This design was run with a modified .lib file in place of the original IHP SG13G2 PDK's. Gate delays, capacitances and power were changed (see the excerpt below), so these are not the results of the original IHP SG13G2. The PDK's .lef, .gds and wire RC files are unchanged.

`src/rtl/nrzi_stuff_tx.sv`:
```
// USB transmit line encoder: bit stuffing, NRZI, EOP generation.
// Registered line outputs show the action taken in the previous cycle.
module nrzi_stuff_tx (
  input  logic clk,
  input  logic rst,
  input  logic bit_in,
  input  logic bit_in_valid,
  input  logic pkt_end,
  output logic bit_in_ready,
  output logic dp,
  output logic dm,
  output logic oe,
  output logic tx_done,
  output logic tx_err
);

  typedef enum logic [2:0] {
    IDLE,
    DATA,
    STUFF,
    SE0A,
    SE0B,
    EOPJ
  } state_t;

  state_t     state;
  state_t     state_n;
  logic       lvl;
  logic       lvl_n;
  logic [2:0] ones_cnt;
  logic [2:0] ones_cnt_n;
  logic       eop_pend;
  logic       eop_pend_n;
  logic       dp_n;
  logic       dm_n;
  logic       oe_n;
  logic       done_n;
  logic       err_n;

  assign bit_in_ready = (state == IDLE) || (state == DATA);

  always_ff @(posedge clk or posedge rst) begin
    if (rst) begin
      state    <= IDLE;
      lvl      <= 1'b1;
      ones_cnt <= 3'd0;
      eop_pend <= 1'b0;
      dp       <= 1'b1;
      dm       <= 1'b0;
      oe       <= 1'b0;
      tx_done  <= 1'b0;
      tx_err   <= 1'b0;
    end else begin
      state    <= state_n;
      lvl      <= lvl_n;
      ones_cnt <= ones_cnt_n;
      eop_pend <= eop_pend_n;
      dp       <= dp_n;
      dm       <= dm_n;
      oe       <= oe_n;
      tx_done  <= done_n;
      tx_err   <= err_n;
    end
  end

  always_comb begin
    state_n    = state;
    lvl_n      = lvl;
    ones_cnt_n = ones_cnt;
    eop_pend_n = eop_pend;
    dp_n       = lvl;
    dm_n       = ~lvl;
    oe_n       = 1'b1;
    done_n     = 1'b0;
    err_n      = 1'b0;
    unique case (state)
      IDLE, DATA: begin
        if (bit_in_valid) begin
          // NRZI: a 0 toggles the line, a 1 holds it
          lvl_n      = bit_in ? lvl : ~lvl;
          ones_cnt_n = bit_in ? ones_cnt + 3'd1 : 3'd0;
          dp_n       = lvl_n;
          dm_n       = ~lvl_n;
          if (ones_cnt_n == 3'd6) begin
            state_n    = STUFF;
            eop_pend_n = pkt_end;
          end else if (pkt_end) begin
            state_n = SE0A;
          end else begin
            state_n = DATA;
          end
        end else if (state == IDLE) begin
          dp_n = 1'b1;
          dm_n = 1'b0;
          oe_n = 1'b0;
        end else if (pkt_end) begin
          // last bit already sent: this cycle is the first SE0
          state_n = SE0B;
          dp_n    = 1'b0;
          dm_n    = 1'b0;
        end else begin
          err_n = 1'b1;
        end
      end
      STUFF: begin
        lvl_n      = ~lvl;
        ones_cnt_n = 3'd0;
        dp_n       = ~lvl;
        dm_n       = lvl;
        eop_pend_n = 1'b0;
        state_n    = eop_pend ? SE0A : DATA;
      end
      SE0A: begin
        dp_n    = 1'b0;
        dm_n    = 1'b0;
        state_n = SE0B;
      end
      SE0B: begin
        dp_n    = 1'b0;
        dm_n    = 1'b0;
        state_n = EOPJ;
      end
      EOPJ: begin
        dp_n       = 1'b1;
        dm_n       = 1'b0;
        done_n     = 1'b1;
        lvl_n      = 1'b1;
        ones_cnt_n = 3'd0;
        state_n    = IDLE;
      end
      default: begin
        state_n = IDLE;
      end
    endcase
  end

endmodule

```
`config.mk`:
```
export PLATFORM = ihp-sg13g2
export DESIGN_NAME = nrzi_stuff_tx
export DESIGN_NICKNAME = d
export VERILOG_FILES = /design/src/rtl/nrzi_stuff_tx.sv
export SDC_FILE = /design/constraint.sdc
export NUM_CORES = 1
export LEC_CHECK = 0
export BUFFER_PORTS_ARGS = -buffer_cell sg13g2_buf_2
export CORE_AREA = 18 18 81 84
export DETAILED_ROUTE_END_ITERATION = 8
export DIE_AREA = 0 0 99 102
export LIB_FILES = /design/modified/sg13g2_stdcell_typ_1p20V_25C.lib
export RECOVER_POWER = 25
export SLEW_MARGIN = 20
export SYNTH_ARGS = -nofsm -noshare
export SYNTH_HDL_FRONTEND = slang
export SYNTH_SLANG_ARGS = --single-unit
```
`constraint.sdc`:
```
create_clock -name clk -period 1.35 [get_ports clk]
set_clock_uncertainty 0.1 [all_clocks]
set_input_delay 0.0675 -clock clk [delete_from_list [all_inputs] [get_ports clk]]
set_output_delay 0.0675 -clock clk [all_outputs]
set_load 0.01 [all_outputs]
```
`ihp-sg13g2_excerpts/config.mk`:
```
# From ihp-sg13g2/config.mk (excerpt)
# The design's config.mk overrides what is set with ?=.
export DONT_USE_CELLS += \
sg13g2_lgcp_1 \
sg13g2_sighold \
sg13g2_slgcp_1 \
sg13g2_dfrbp_2
export CORE_MARGIN ?= 17.5
export PLACE_DENSITY ?= 0.65
export MIN_ROUTING_LAYER    ?= Metal2
export MAX_ROUTING_LAYER    ?= Metal5
```
`ihp-sg13g2_excerpts/tech.lef`:
```
# From ihp-sg13g2/lef/sg13g2_tech.lef (excerpt)
LAYER Metal1
  TYPE ROUTING ;
  DIRECTION HORIZONTAL ;
  PITCH 0.42 ;
  WIDTH 0.16 ;
END Metal1
LAYER Metal2
  TYPE ROUTING ;
  DIRECTION VERTICAL ;
  PITCH 0.48 ;
  WIDTH 0.20 ;
END Metal2
LAYER Metal3
  TYPE ROUTING ;
  DIRECTION HORIZONTAL ;
  PITCH 0.42 ;
  WIDTH 0.20 ;
END Metal3
LAYER Metal4
  TYPE ROUTING ;
  DIRECTION VERTICAL ;
  PITCH 0.48 ;
  WIDTH 0.20 ;
END Metal4
LAYER Metal5
  TYPE ROUTING ;
  DIRECTION HORIZONTAL ;
  PITCH 0.42 ;
  WIDTH 0.20 ;
END Metal5
# From ihp-sg13g2/lef/sg13g2_stdcell.lef (excerpt)
SITE CoreSite
  CLASS CORE ;
  SIZE 0.48 BY 3.78 ;
END CoreSite
```
`ihp-sg13g2_excerpts/setRC.tcl`:
```
# From ihp-sg13g2/setRC.tcl (excerpt)
# Resistance in kohm and capacitance in pF, per um of wire. Final timing uses extracted values instead.
set_layer_rc -layer Metal2 -resistance 2.53519E-03 -capacitance 1.69121E-04
set_layer_rc -layer Metal3 -resistance 1.54329E-03 -capacitance 1.82832E-04
set_layer_rc -layer Metal4 -resistance 6.31424E-04 -capacitance 1.66454E-04
set_layer_rc -layer Metal5 -resistance 6.84051E-04 -capacitance 8.57431E-05
set_wire_rc -signal -resistance 2.07259E-03 -capacitance 1.73072E-04
set_wire_rc -clock -resistance 2.48603E-03 -capacitance 1.44812E-04
```
`ihp-sg13g2_excerpts/modified/cells.lib`:
```
/* modified .lib: these are not the original PDK's values */
/* An excerpt, not the whole library; the values are the modified ones that the flow read. Cells:
   for some kinds of gate, the type with the most total area after synthesis (run 1). Some cells of
   the worst setup path after synthesis (run 1) are included. Some of that path's arcs have their
   delay table, with only the index points near the path's slews and loads. Where several tables fit
   an arc's edges, the slowest sets its delay; tables that set no delay on this path are left out.
   The other tables are samples, cut to their first index points. Everything else is left out. */
/* /design/modified/sg13g2_stdcell_typ_1p20V_25C.lib (modified) */
library (sg13g2_stdcell_typ_1p20V_25C) {
  delay_model : table_lookup;
  capacitive_load_unit (1,pf);
  leakage_power_unit : "1pW";
  time_unit : "1ns";
  voltage_unit : "1V";
  input_threshold_pct_fall : 50;
  input_threshold_pct_rise : 50;
  nom_voltage : 1.2;
  output_threshold_pct_fall : 50;
  output_threshold_pct_rise : 50;
  slew_lower_threshold_pct_fall : 20;
  slew_lower_threshold_pct_rise : 20;
  slew_upper_threshold_pct_fall : 80;
  slew_upper_threshold_pct_rise : 80;
  power_lut_template (POWER_7x7ds1) {
    variable_1 : input_transition_time;
    variable_2 : total_output_net_capacitance;
  }
  lu_table_template (TIMING_DELAY_7x7ds1) {
    variable_1 : input_net_transition;
    variable_2 : total_output_net_capacitance;
  }
  power_lut_template (passive_POWER_7x1ds1) {
    variable_1 : input_transition_time;
  }
  cell (sg13g2_a22oi_1) {
    area : 10.8486;
    cell_leakage_power : 140.254;
    pin (Y) {
      direction : "output";
      function : "!((A1*A2)+(B1*B2))";
      max_capacitance : 0.3;
      timing () {
        related_pin : "A1";
        timing_sense : negative_unate;
        timing_type : combinational;
        cell_rise (TIMING_DELAY_7x7ds1) {
          index_1 ("0.0186, 0.0966, 0.174");
          index_2 ("0.001, 0.0234, 0.039");
          values ( \
            "0.0675941, 0.231937, 0.344676", \
            "0.102535, 0.27357, 0.386775", \
            "0.123313, 0.308224, 0.422441" \
          );
        }
      }
    }
    pin (A1) {
      direction : "input";
      capacitance : 0.00437609;
    }
    pin (A2) {
      direction : "input";
      capacitance : 0.00436492;
    }
    pin (B1) {
      direction : "input";
      capacitance : 0.0042834;
    }
    pin (B2) {
      direction : "input";
      capacitance : 0.0042517;
    }
  }
  cell (sg13g2_and3_1) {
    area : 12.7008;
    cell_leakage_power : 140.796;
    pin (X) {
      direction : "output";
      function : "(A*B*C)";
      max_capacitance : 0.3;
      timing () {
        related_pin : "B";
        timing_sense : positive_unate;
        timing_type : combinational;
        cell_rise (TIMING_DELAY_7x7ds1) {
          index_1 ("0.0186, 0.0966");
          index_2 ("0.001, 0.0234, 0.039");
          values ( \
            "0.15163, 0.267095, 0.334576", \
            "0.198565, 0.315133, 0.38267" \
          );
        }
      }
    }
    pin (A) {
      direction : "input";
      capacitance : 0.00306822;
    }
    pin (B) {
      direction : "input";
      capacitance : 0.00304244;
    }
    pin (C) {
      direction : "input";
      capacitance : 0.0030522;
    }
  }
  cell (sg13g2_buf_8) {
    area : 23.5872;
    cell_leakage_power : 346.345;
    pin (X) {
      direction : "output";
      function : "A";
      max_capacitance : 2.4;
      timing () {
        related_pin : "A";
        timing_sense : positive_unate;
        timing_type : combinational;
        cell_fall (TIMING_DELAY_7x7ds1) {
          index_1 ("0.0186, 0.0966");
          index_2 ("0.001, 0.1872");
          values ( \
            "0.0693449, 0.141442", \
            "0.110218, 0.183646" \
          );
        }
      }
      internal_power () {
        related_pin : "A";
        rise_power (POWER_7x7ds1) {
          index_1 ("0.0186, 0.0966");
          index_2 ("0.001, 0.1872, 0.312");
          values ( \
            "0.0457634, 0.0509974, 0.0512621", \
            "0.044862, 0.0484836, 0.0497359" \
          );
        }
      }
    }
    pin (A) {
      direction : "input";
      capacitance : 0.00950802;
    }
  }
  cell (sg13g2_dfrbpq_1) {
    area : 48.9888;
    cell_leakage_power : 387.992;
    pin (Q) {
      direction : "output";
      function : "IQ";
      max_capacitance : 0.3;
      timing () {
        related_pin : "CLK";
        timing_sense : non_unate;
        timing_type : rising_edge;
        cell_fall (TIMING_DELAY_7x7ds1) {
          index_1 ("0.0186, 0.0966");
          index_2 ("0.001, 0.0234, 0.039");
          values ( \
            "0.260742, 0.353409, 0.411905", \
            "0.324301, 0.417182, 0.475909" \
          );
        }
      }
    }
    pin (CLK) {
      direction : "input";
      capacitance : 0.00351749;
      internal_power () {
        rise_power (passive_POWER_7x1ds1) {
          index_1 ("0.0186, 0.0966, 0.174");
          values ( \
            "0.0130352, 0.0125794, 0.0126105" \
          );
        }
      }
    }
    pin (D) {
      direction : "input";
      capacitance : 0.00180292;
    }
    pin (RESET_B) {
      direction : "input";
      capacitance : 0.00646006;
    }
    ff (IQ,IQN) {
      clear : "RESET_B'";
      clocked_on : "CLK";
      next_state : "D";
    }
  }
  cell (sg13g2_inv_16) {
    area : 34.4736;
    cell_leakage_power : 634.756;
    pin (Y) {
      direction : "output";
      function : "!(A)";
      max_capacitance : 4.8;
      timing () {
        related_pin : "A";
        timing_sense : negative_unate;
        timing_type : combinational;
        cell_rise (TIMING_DELAY_7x7ds1) {
          index_1 ("0.0186, 0.0966");
          index_2 ("0.001, 0.3744");
          values ( \
            "0.0365042, 0.169725", \
            "0.0640929, 0.250677" \
          );
        }
      }
    }
    pin (A) {
      direction : "input";
      capacitance : 0.0452822;
    }
  }
  cell (sg13g2_nand2_1) {
    area : 7.2576;
    cell_leakage_power : 47.1224;
    pin (Y) {
      direction : "output";
      function : "!(A*B)";
      max_capacitance : 0.3;
      timing () {
        related_pin : "A";
        timing_sense : negative_unate;
        timing_type : combinational;
        cell_rise (TIMING_DELAY_7x7ds1) {
          index_1 ("0.0186, 0.0966, 0.174");
          index_2 ("0.001, 0.0234, 0.039");
          values ( \
            "0.0304421, 0.116393, 0.174329", \
            "0.0585655, 0.173547, 0.23355", \
            "0.0726003, 0.218833, 0.286002" \
          );
        }
      }
    }
    pin (A) {
      direction : "input";
      capacitance : 0.00378057;
    }
    pin (B) {
      direction : "input";
      capacitance : 0.00390134;
    }
  }
  cell (sg13g2_nor2_1) {
    area : 7.2576;
    cell_leakage_power : 52.2418;
    pin (Y) {
      direction : "output";
      function : "!(A+B)";
      max_capacitance : 0.3;
      timing () {
        related_pin : "A";
        timing_sense : negative_unate;
        timing_type : combinational;
        cell_rise (TIMING_DELAY_7x7ds1) {
          index_1 ("0.0186, 0.0966, 0.174");
          index_2 ("0.001, 0.0234, 0.039");
          values ( \
            "0.0767647, 0.316438, 0.480734", \
            "0.120067, 0.373393, 0.538241", \
            "0.143596, 0.423089, 0.59004" \
          );
        }
      }
    }
    pin (A) {
      direction : "input";
      capacitance : 0.00291905;
    }
    pin (B) {
      direction : "input";
      capacitance : 0.0028023;
    }
  }
  cell (sg13g2_o21ai_1) {
    area : 9.072;
    cell_leakage_power : 106.378;
    pin (Y) {
      direction : "output";
      function : "!((A1+A2)*B1)";
      max_capacitance : 0.3;
      timing () {
        related_pin : "B1";
        timing_sense : negative_unate;
        timing_type : combinational;
        when : "(!A1 * A2)";
        cell_rise (TIMING_DELAY_7x7ds1) {
          index_1 ("0.0186, 0.0966");
          index_2 ("0.001, 0.0234");
          values ( \
            "0.0345989, 0.137099", \
            "0.0659894, 0.194378" \
          );
        }
      }
      internal_power () {
        related_pin : "B1";
        rise_power (POWER_7x7ds1) {
          index_1 ("0.0186, 0.0966");
          index_2 ("0.001, 0.0234");
          values ( \
            "0.00236481, 0.00308194", \
            "0.00215065, 0.00275236" \
          );
        }
      }
    }
    pin (A1) {
      direction : "input";
      capacitance : 0.00387728;
    }
    pin (A2) {
      direction : "input";
      capacitance : 0.00384169;
    }
    pin (B1) {
      direction : "input";
      capacitance : 0.00369107;
    }
  }
  cell (sg13g2_or2_1) {
    area : 9.072;
    pin (X) {
      direction : "output";
      function : "(A+B)";
      max_capacitance : 0.3;
      timing () {
        related_pin : "A";
        timing_sense : positive_unate;
        timing_type : combinational;
        cell_fall (TIMING_DELAY_7x7ds1) {
          index_1 ("0.0186, 0.0966, 0.174");
          index_2 ("0.001, 0.0234");
          values ( \
            "0.125183, 0.212458", \
            "0.164819, 0.253203", \
            "0.192503, 0.28316" \
          );
        }
      }
    }
    pin (A) {
      direction : "input";
      capacitance : 0.00259219;
    }
    pin (B) {
      direction : "input";
      capacitance : 0.00241198;
    }
  }
  cell (sg13g2_or3_1) {
    area : 12.7008;
    cell_leakage_power : 58.523;
    pin (X) {
      direction : "output";
      function : "(A+B+C)";
      max_capacitance : 0.3;
    }
    pin (A) {
      direction : "input";
      capacitance : 0.00272394;
    }
    pin (B) {
      direction : "input";
      capacitance : 0.00265401;
    }
    pin (C) {
      direction : "input";
      capacitance : 0.00252323;
    }
  }
  cell (sg13g2_xnor2_1) {
    area : 14.5152;
    cell_leakage_power : 185.029;
    pin (Y) {
      direction : "output";
      function : "!(A^B)";
      max_capacitance : 0.3;
      timing () {
        related_pin : "A";
        timing_sense : non_unate;
        timing_type : combinational;
        cell_rise (TIMING_DELAY_7x7ds1) {
          index_1 ("0.0186, 0.0966, 0.174");
          index_2 ("0.001, 0.0234, 0.039");
          values ( \
            "0.106072, 0.363509, 0.538877", \
            "0.159779, 0.426237, 0.602314", \
            "0.193142, 0.480416, 0.658014" \
          );
        }
      }
    }
    pin (A) {
      direction : "input";
      capacitance : 0.00826403;
    }
    pin (B) {
      direction : "input";
      capacitance : 0.00747982;
    }
  }
}
```
Results with the modified .lib:
======== Word level (Yosys, flattened, before mapping) ========
Index checks and enable logic that the tools add are counted.
word-level totals
  register bits after elaboration ......... 13
  bits in latches ......................... 0
  bits in writable memories ............... 0
  memory bits (read-only) ................. 0
  bits of input ports ..................... 5
  output and inout bits ................... 6
  memories ................................ 0
cells by class
  add/sub/neg operators ................... 1
  multiply operators ...................... 0
  div/mod/pow operators ................... 0
  magnitude comparators ................... 0
  equal/unequal tests ..................... 10
  shift-type cells ........................ 0
  muxes and demuxes ....................... 32
  bitwise operators ....................... 2
  reductions and logical operators ........ 13
operator list
  cell                 number
  $mux 1               18
  $mux 3               5
  $pmux 3 s4           1
  $eq 3x3->1 const B   3
  $eq 3x2->1 const B   2
  $mux 2               3
  $ne 3x3->1 const B   2
  $pmux 1 s3           2
  $pmux 3 s2           1
  $reduce_and 2->1     3
  $reduce_or 2->1      3
  $ne 2x2->1 const B   2
  $pmux 1 s4           1
  $reduce_bool 2->1    2
  $add 3x1->3 const B  1
  $eq 3x1->1 const B   1
  $logic_not 3->1      1
  $reduce_and 3->1     1
  $reduce_bool 3->1    1
  $reduce_or 3->1      1
  $not 1->1            2
  $pmux 1 s2           1
  $logic_or 1x1->1     1

======== Depth between registers and ports, before layout ========
Gate-level depths: netlist (run 1).
  word-level depth ........................ 6
  depth in mapped cells ................... 6

======== Worst setup path before layout (run 1) ========
OpenSTA, ideal clock, no wires.
  path type ............................... register to register
  start point ............................. reg state[1]
  end point ............................... reg ones_cnt[2]
  library setup time ...................... 0.240 ns
  data arrival time ....................... 1.014 ns
  data required time ...................... 1.010 ns
  slack ................................... -0.004 ns
  stages on the path, launching flop included .. 7
  path buffers ............................ 1
  clock period less this slack ............ 1.354 ns
  cell sequence ........................... dfrbpq_1 -> or2_1 -> buf_8 -> inv_16 -> and3_1 -> o21ai_1 -> o21ai_1
on the way
  longest elaborated chain between the ends .. 4
  elaborated cells on any way between the ends .. 10
RTL lines
  item                                                       RTL line  RTL
  start, declared                                            26        state_t state;
  start signal, assigned                                     54        state <= state_n;
  $eq 3x1->1, or another cell as far along                   76        unique case (state)
  $reduce_or 2->1 (on tied branches)                         -
  $ne 2x2->1 (no line) or $reduce_bool 2->1 (tied branches)  -
  $reduce_and 2->1 (no line)                                 -
  end signal, assigned                                       56        ones_cnt <= ones_cnt_n;
  end, declared                                              30        logic [2:0] ones_cnt;
Several ways; a longest one is shown, not always the timed one.
A chain may end at the register's enable or synchronous reset.

======== Worst setup path in the final report (run 1) ========
  start point ............................. reg state[2]
  end point ............................... reg ones_cnt[2]
Same word-level chain as after synthesis.

======== Use of the excerpt's cells after synthesis (run 1) ========
instances and area
  cell type                      number  area (um2)
  dfrbpq_1                       13      636.9
  o21ai_1                        13      117.9
  buf_8                          4       94.3
  nand2_1                        8       58.1
  a22oi_1                        5       54.2
  nor2_1                         7       50.8
  or3_1                          3       38.1
  inv_16                         1       34.5
  and3_1                         2       25.4
  xnor2_1                        1       14.5
  or2_1                          1       9.1
  types not in the excerpt (16)  36      364.7
  all cells                      94      1498.5

======== Worst setup path after synthesis (run 1), arc by arc ========
OpenSTA, ideal clock, no wires.
launch
  path type ............................... register to register
  clock arrival at the launching flip-flop .. 0.0000 ns
arc by arc
  cell type  timing arc  transitions   slew at the input (ns)  fanout  load capacitance (pF)  arc delay (ns)  output arrival (ns)
  dfrbpq_1   CLK to Q    rise to fall  0.0000                  3       0.0178                 0.3148          0.3148
  or2_1      A to X      fall to fall  0.1056                  1       0.0094                 0.2011          0.5159
  buf_8      A to X      fall to fall  0.0639                  6       0.0654                 0.1183          0.6342
  inv_16     A to Y      fall to rise  0.0450                  7       0.0325                 0.0586          0.6928
  and3_1     B to X      rise to rise  0.0424                  1       0.0041                 0.1818          0.8746
  o21ai_1    A2 to Y     rise to fall  0.0560                  1       0.0036                 0.0819          0.9564
  o21ai_1    B1 to Y     fall to rise  0.0654                  1       0.0018                 0.0576          1.0140
end of the path
  data arrival time ....................... 1.0140 ns
  data required time ...................... 1.0097 ns
  slack ................................... -0.0044 ns

Results with the modified .lib:
==> flow_metrics.tcl, run 1 <==
set metrics [dict create \
    die_area_mm2 0.0101 \
    die_x_um 99 \
    status "complete, but fails checks" \
    drv_fanout 0 \
    criticalPathCategory "reg2reg" \
    worstPathRequired_ns 1.25 \
    clk_pin_slew_worst_paths_ns 0.10 \
    clkLatencyLatePin_ns 0.21 \
    power_mw 2.07 \
    synth_cell_types 27 \
    nWellTaps 0 \
    maxSlewHeadroom 0.890 \
    fin_setup_tns_ns -0.398 \
    p_leak_nw 112 \
    htreeDepth 1 \
    yosys_warnings 1 \
    coreArea_mm2 0.00401 \
    grt.total_usage 0.0440 \
    synthCells 94 \
    place_inst 130 \
    rsz0062_at_grt "true" \
    gp_congestion 0.479 \
    maxCapViolations 0 \
    final_util 0.493 \
    diodes 0 \
    grt_use_metal4 0 \
    grt_max_degree 9 \
    mostFrequentLayoutCells "35 x buf_1, 18 x buf_2, 13 x o21ai_1" \
    drive_gt1_frac 0.281 \
    fin_crit_sh 1.06 \
    synth_nets 99 \
    grt_pass1_vias 822 \
    crit_fanout 5 \
    grt.overflow.total 0 \
    initial_utilization 0.374 \
    cp-end-kind "flop" \
    nets 152 \
    port_buffers 10 \
    place_ws_ns -0.0735 \
    antenna_left 0 \
    globalRoutemetal3Util 0.0654 \
    start_kind "flop" \
    std_cell_rows 17 \
    setup_slack_ns -0.0833 \
    setup_violations 9 \
    hold_viol 0 \
    hold_path.class "in2reg" \
    postRouteWirelength_mm 2.93 \
    wl_per_cell_um 20.0 \
    finalHoldWorstSlack_ns 0.0594 \
    syn_to_final_growth_pct 32.0 \
    ys_seq_elements 13 \
    vias_per_cell 5.60 \
    slew_violations 0 \
    layout_commonest_cell "buf_1" \
    cts.path.max_buffers 2 \
    drt-pass1-iter-count 4 \
    top_usage_layer "Metal2" \
    violations "setup timing" \
    grt_pass1_wl_mm 4.89 \
    ys_seq_area_frac 0.425 \
    arrival_ns 1.33 \
    die_y_um 102 \
    cts_buffers 3 \
    grt_antenna_before_repair 0 \
    hpwl_mm 2.21 \
    fin_cells 146 \
    synthesis.area_mm2 0.00150 \
    ir_drop_mv 7.12 \
    num_vias 817 \
    metal2_usage 0.116 \
    worst_pin_slew_ns 0.277 \
    fmax_mhz 698 \
    cts_hold_buffers 0 \
    placed_cell_area_mm2 0.00175 \
    clkSinkCount 13 \
    tritoncts "done" \
    power_density_mw_per_mm2 1050 \
    min_period_ns 1.43 \
    drt_iter0_markers 60 \
    syn_avg_cell_area_um2 15.9 \
    post-route-drc-count 0 \
    io_pins 11 \
    cts-root-buf "buf_2" \
    post-route-cell-area_mm2 0.00198 \
]
-- layout make-up --
| class | instances | area, um^2 |
|---|---|---|
| inverters | 10 | 99.8 |
| fillers | 247 | 2030 |
| repair buffers | 54 | 528 |
| multi-input cells | 65 | 666 |
| flip-flops and latches | 13 | 642 |
| clock buffers | 4 | 41.7 |
-- state kept, by name, indices dropped and copies added, names as in the netlist --
name / cells
tx_err: 1
eop_pend: 1
oe: 1
ones_cnt: 3
lvl: 1
tx_done: 1
state: 3
dp: 1
dm: 1
-- per-layer routing --
metal,routed length [um],vias up,share of wire
Metal1,-,435,-
Metal5,0,-,0
Metal4,56,0,0.019
Metal2,1660,366,0.57
Metal3,1210,16,0.41
-- cells in the mapped netlist, drive strengths merged --
cell type  number  area (um^2)
nand4           3         32.7
and2            2         18.1
nor3            3         49.0
buf             6          112
or3             3         38.1
nand3b          1         12.7
nand2           8         58.1
or2             1         9.07
nand3           3         27.2
inv            10         99.8
nand2b          6         59.9
a21oi           3         27.2
a22oi           5         54.2
dfrbpq         13          637
nor2            8         61.7
and3            2         25.4
or4             1         14.5
xnor2           1         14.5
xor2            1         14.5
o21ai          13          118
a221oi          1         14.5
-- worst paths after layout --
kind | startpoint | endpoint | slack (ns) | cells past startpoint
worst max register to register | state[2]$_DFFE_PP0P_ | ones_cnt[2]$_DFFE_PP0P_ | -0.08 | 6
worst min-delay path | bit_in_valid | state[1]$_DFFE_PP0P_ | 0.06 | 3
worst min register to register | eop_pend$_DFFE_PP0P_ | state[1]$_DFFE_PP0P_ | 0.47 | 2
worst max-delay path | state[2]$_DFFE_PP0P_ | ones_cnt[2]$_DFFE_PP0P_ | -0.08 | 6
min in group asynchronous | rst | state[1]$_DFFE_PP0P_ | 0.41 | 3
max in group asynchronous | rst | ones_cnt[1]$_DFFE_PP0P_ | 0.52 | 4
-- repair_timing --
action                                  in CTS  in global routing
resized for setup                            6                  9
pin swaps                                    7                  9
endpoints found under the setup margin      10                 12
setup buffers                                6                  6
-- worst max-delay path: stages, from the launching register on --
cell and delay [ns]:
dfrbpq_2 0.38, or2_1 0.21, buf_8 0.13, inv_16 0.06
and3_1 0.19, o21ai_1 0.09, o21ai_1 0.07
-- where the power goes --
part	total (mW)	switching (mW)	internal, mW
registers	0.880	0.0497	0.830
clock network	0.184	0.0953	0.0886
logic	1.01	0.473	0.536
-- cells by family (layout without fill, tap and decap cells) --
group,count (synthesis),after routing,share of synthesized area
compound gates,22,22,0.143
xor+xnor,2,2,0.0194
flops,13,13,0.425
buf+inv,16,68,0.142
simple gates,41,41,0.271
(Power assumes the default switching activity.)
==> inputs of run 2 (changes only) <==
--- a/config.mk
+++ b/config.mk
@@ -10,6 +10,7 @@
 export DETAILED_ROUTE_END_ITERATION = 8
 export DIE_AREA = 0 0 99 102
 export LIB_FILES = /design/modified/sg13g2_stdcell_typ_1p20V_25C.lib
+export MAX_ROUTING_LAYER = Metal4
 export RECOVER_POWER = 25
 export SLEW_MARGIN = 20
 export SYNTH_ARGS = -nofsm -noshare
Results with the modified .lib:
==> flow_metrics.tcl, run 2 (synthesis gave the netlist of run 1 again) <==
set metrics [dict create \
    cp_num_buf_inv 2 \
    post-route-drc-count 0 \
    cts.path.max_buffers 2 \
    setup_slack_ns -0.0818 \
    grt_pass1_wl_mm 4.89 \
    nets 152 \
    crit_fanout 5 \
    num_vias 807 \
    io_pins 11 \
    syn_to_final_growth_pct 32.0 \
    slowest_stage "dfrbpq_2" \
    die_x_um 99 \
    drt-pass1-iter-count 4 \
    hold_viol 0 \
    start_kind "flop" \
    min_period_ns 1.43 \
    hpwl_mm 2.21 \
    die_y_um 102 \
    maxCapViolations 0 \
    top_usage_layer "Metal2" \
    place_ws_ns -0.0735 \
    clk_pin_slew_worst_paths_ns 0.10 \
    rsz0062_at_grt "true" \
    crit_family "simple AND/OR/NAND/NOR gates" \
    antenna_left 0 \
    wl_per_cell_um 20.1 \
    ff2ff_setup_slack_ns -0.08 \
    r2r_start "state[2]$_DFFE_PP0P_" \
    drive_gt1_frac 0.281 \
    fin_crit_sh 1.06 \
    placed_cell_area_mm2 0.00175 \
    post-route-cell-area_mm2 0.00198 \
    arrival_ns 1.33 \
    n_fill_cell 247 \
    globalRoutemetal3Util 0.0654 \
    clkLatencyLatePin_ns 0.21 \
    cts-root-buf "buf_2" \
    maxSlewHeadroom 0.890 \
    grt_use_metal4 0 \
    violations "setup timing" \
    cp-end-kind "flop" \
    postRouteWirelength_mm 2.94 \
    status "complete, but fails checks" \
    tritoncts "done" \
    power_density_mw_per_mm2 1050 \
    cpPeakStageDelay_ns 0.38 \
    criticalPathCategory "reg2reg" \
    cts_buffers 3 \
    worst_pin_slew_ns 0.275 \
    setup_violations 9 \
    cts_hold_buffers 0 \
    grt_max_degree 9 \
    grt.overflow.total 0 \
    layout_commonest_cell "buf_1" \
    port_buffers 10 \
    drt_iter0_markers 61 \
    fmax_mhz 698 \
    p_leak_nw 112 \
    nWellTaps 0 \
    crit_chain "or2_1, buf_8, inv_16, and3_1, o21ai_1, o21ai_1" \
    grt_antenna_before_repair 0 \
    grt_pass1_vias 828 \
    vias_per_cell 5.53 \
    min-delay-start "bit_in_valid" \
    htreeDepth 1 \
    coreArea_mm2 0.00401 \
    clkSinkCount 13 \
    worstSetupStartpoint "state[2]$_DFFE_PP0P_" \
    hold_path.class "in2reg" \
    diodes 0 \
    mostFrequentLayoutCells "35 x buf_1, 18 x buf_2, 13 x o21ai_1" \
    ir_drop_mv 7.12 \
    fin_setup_tns_ns -0.389 \
    worstPathRequired_ns 1.25 \
    metal2_usage 0.116 \
    gp_congestion 0.598 \
    std_cell_rows 17 \
    grt.total_usage 0.0608 \
    top_regs "ones_cnt: 3 flops, state: 3 flops" \
    slew_violations 0 \
    drv_fanout 0 \
    finalHoldWorstSlack_ns 0.0586 \
    initial_utilization 0.374 \
    crit_top_cell "o21ai_1" \
    die_area_mm2 0.0101 \
]
## run 2: stage by stage
stage,util,power (mW),cells
finish,0.493,2.07,146
detailed placement,0.436,1.66,130
CTS,0.464,1.92,140
floorplan,-,1.43,94
global placement,0.436,1.65,130
global route,0.493,2.19,146
## run 2: metal layers
layer / up-vias / share of wire / routed length [um]
Metal3: 19 / 0.41 / 1200
Metal2: 354 / 0.56 / 1660
Metal1: 434 / - / -
Metal4: 0 / 0.027 / 80
Metal5: - / 0 / 0
## run 2: area by class of cell
class / instances / area (um^2) / share of cell area
timing repair buffer: 54 / 528 / 0.267
inverter: 10 / 99.8 / 0.0505
sequential: 13 / 642 / 0.325
clock buffer: 4 / 41.7 / 0.0211
multi-input combinational: 65 / 666 / 0.337
## run 2: report_power, final
part / internal, mW / switching (mW)
Sequential: 0.830 / 0.0498
Clock: 0.0886 / 0.0960
Combinational: 0.536 / 0.472
Total: 1.46 / 0.618
## run 2: tightest hold or removal path, cell delays in order
cell     delay [ns]
buf_2          0.12
nand2_2        0.06
o21ai_1        0.08
## run 2: timing repair
action | in CTS | in global routing
resized for setup | 6 | 9
pin swaps | 7 | 9
setup buffers | 6 | 6
endpoints found under the hold margin | 0 | 0
setup endpoints to repair | 10 | 12
## run 2: path summary, 6_finish.rpt
kind                                           end  cells past startpoint
max in group asynchronous  ones_cnt[1]$_DFFE_PP0P_                      4
min in group asynchronous     state[1]$_DFFE_PP0P_                      3
setup reg to reg           ones_cnt[2]$_DFFE_PP0P_                      6
hold / removal                state[1]$_DFFE_PP0P_                      3
setup / recovery           ones_cnt[2]$_DFFE_PP0P_                      6
hold reg to reg               state[1]$_DFFE_PP0P_                      2
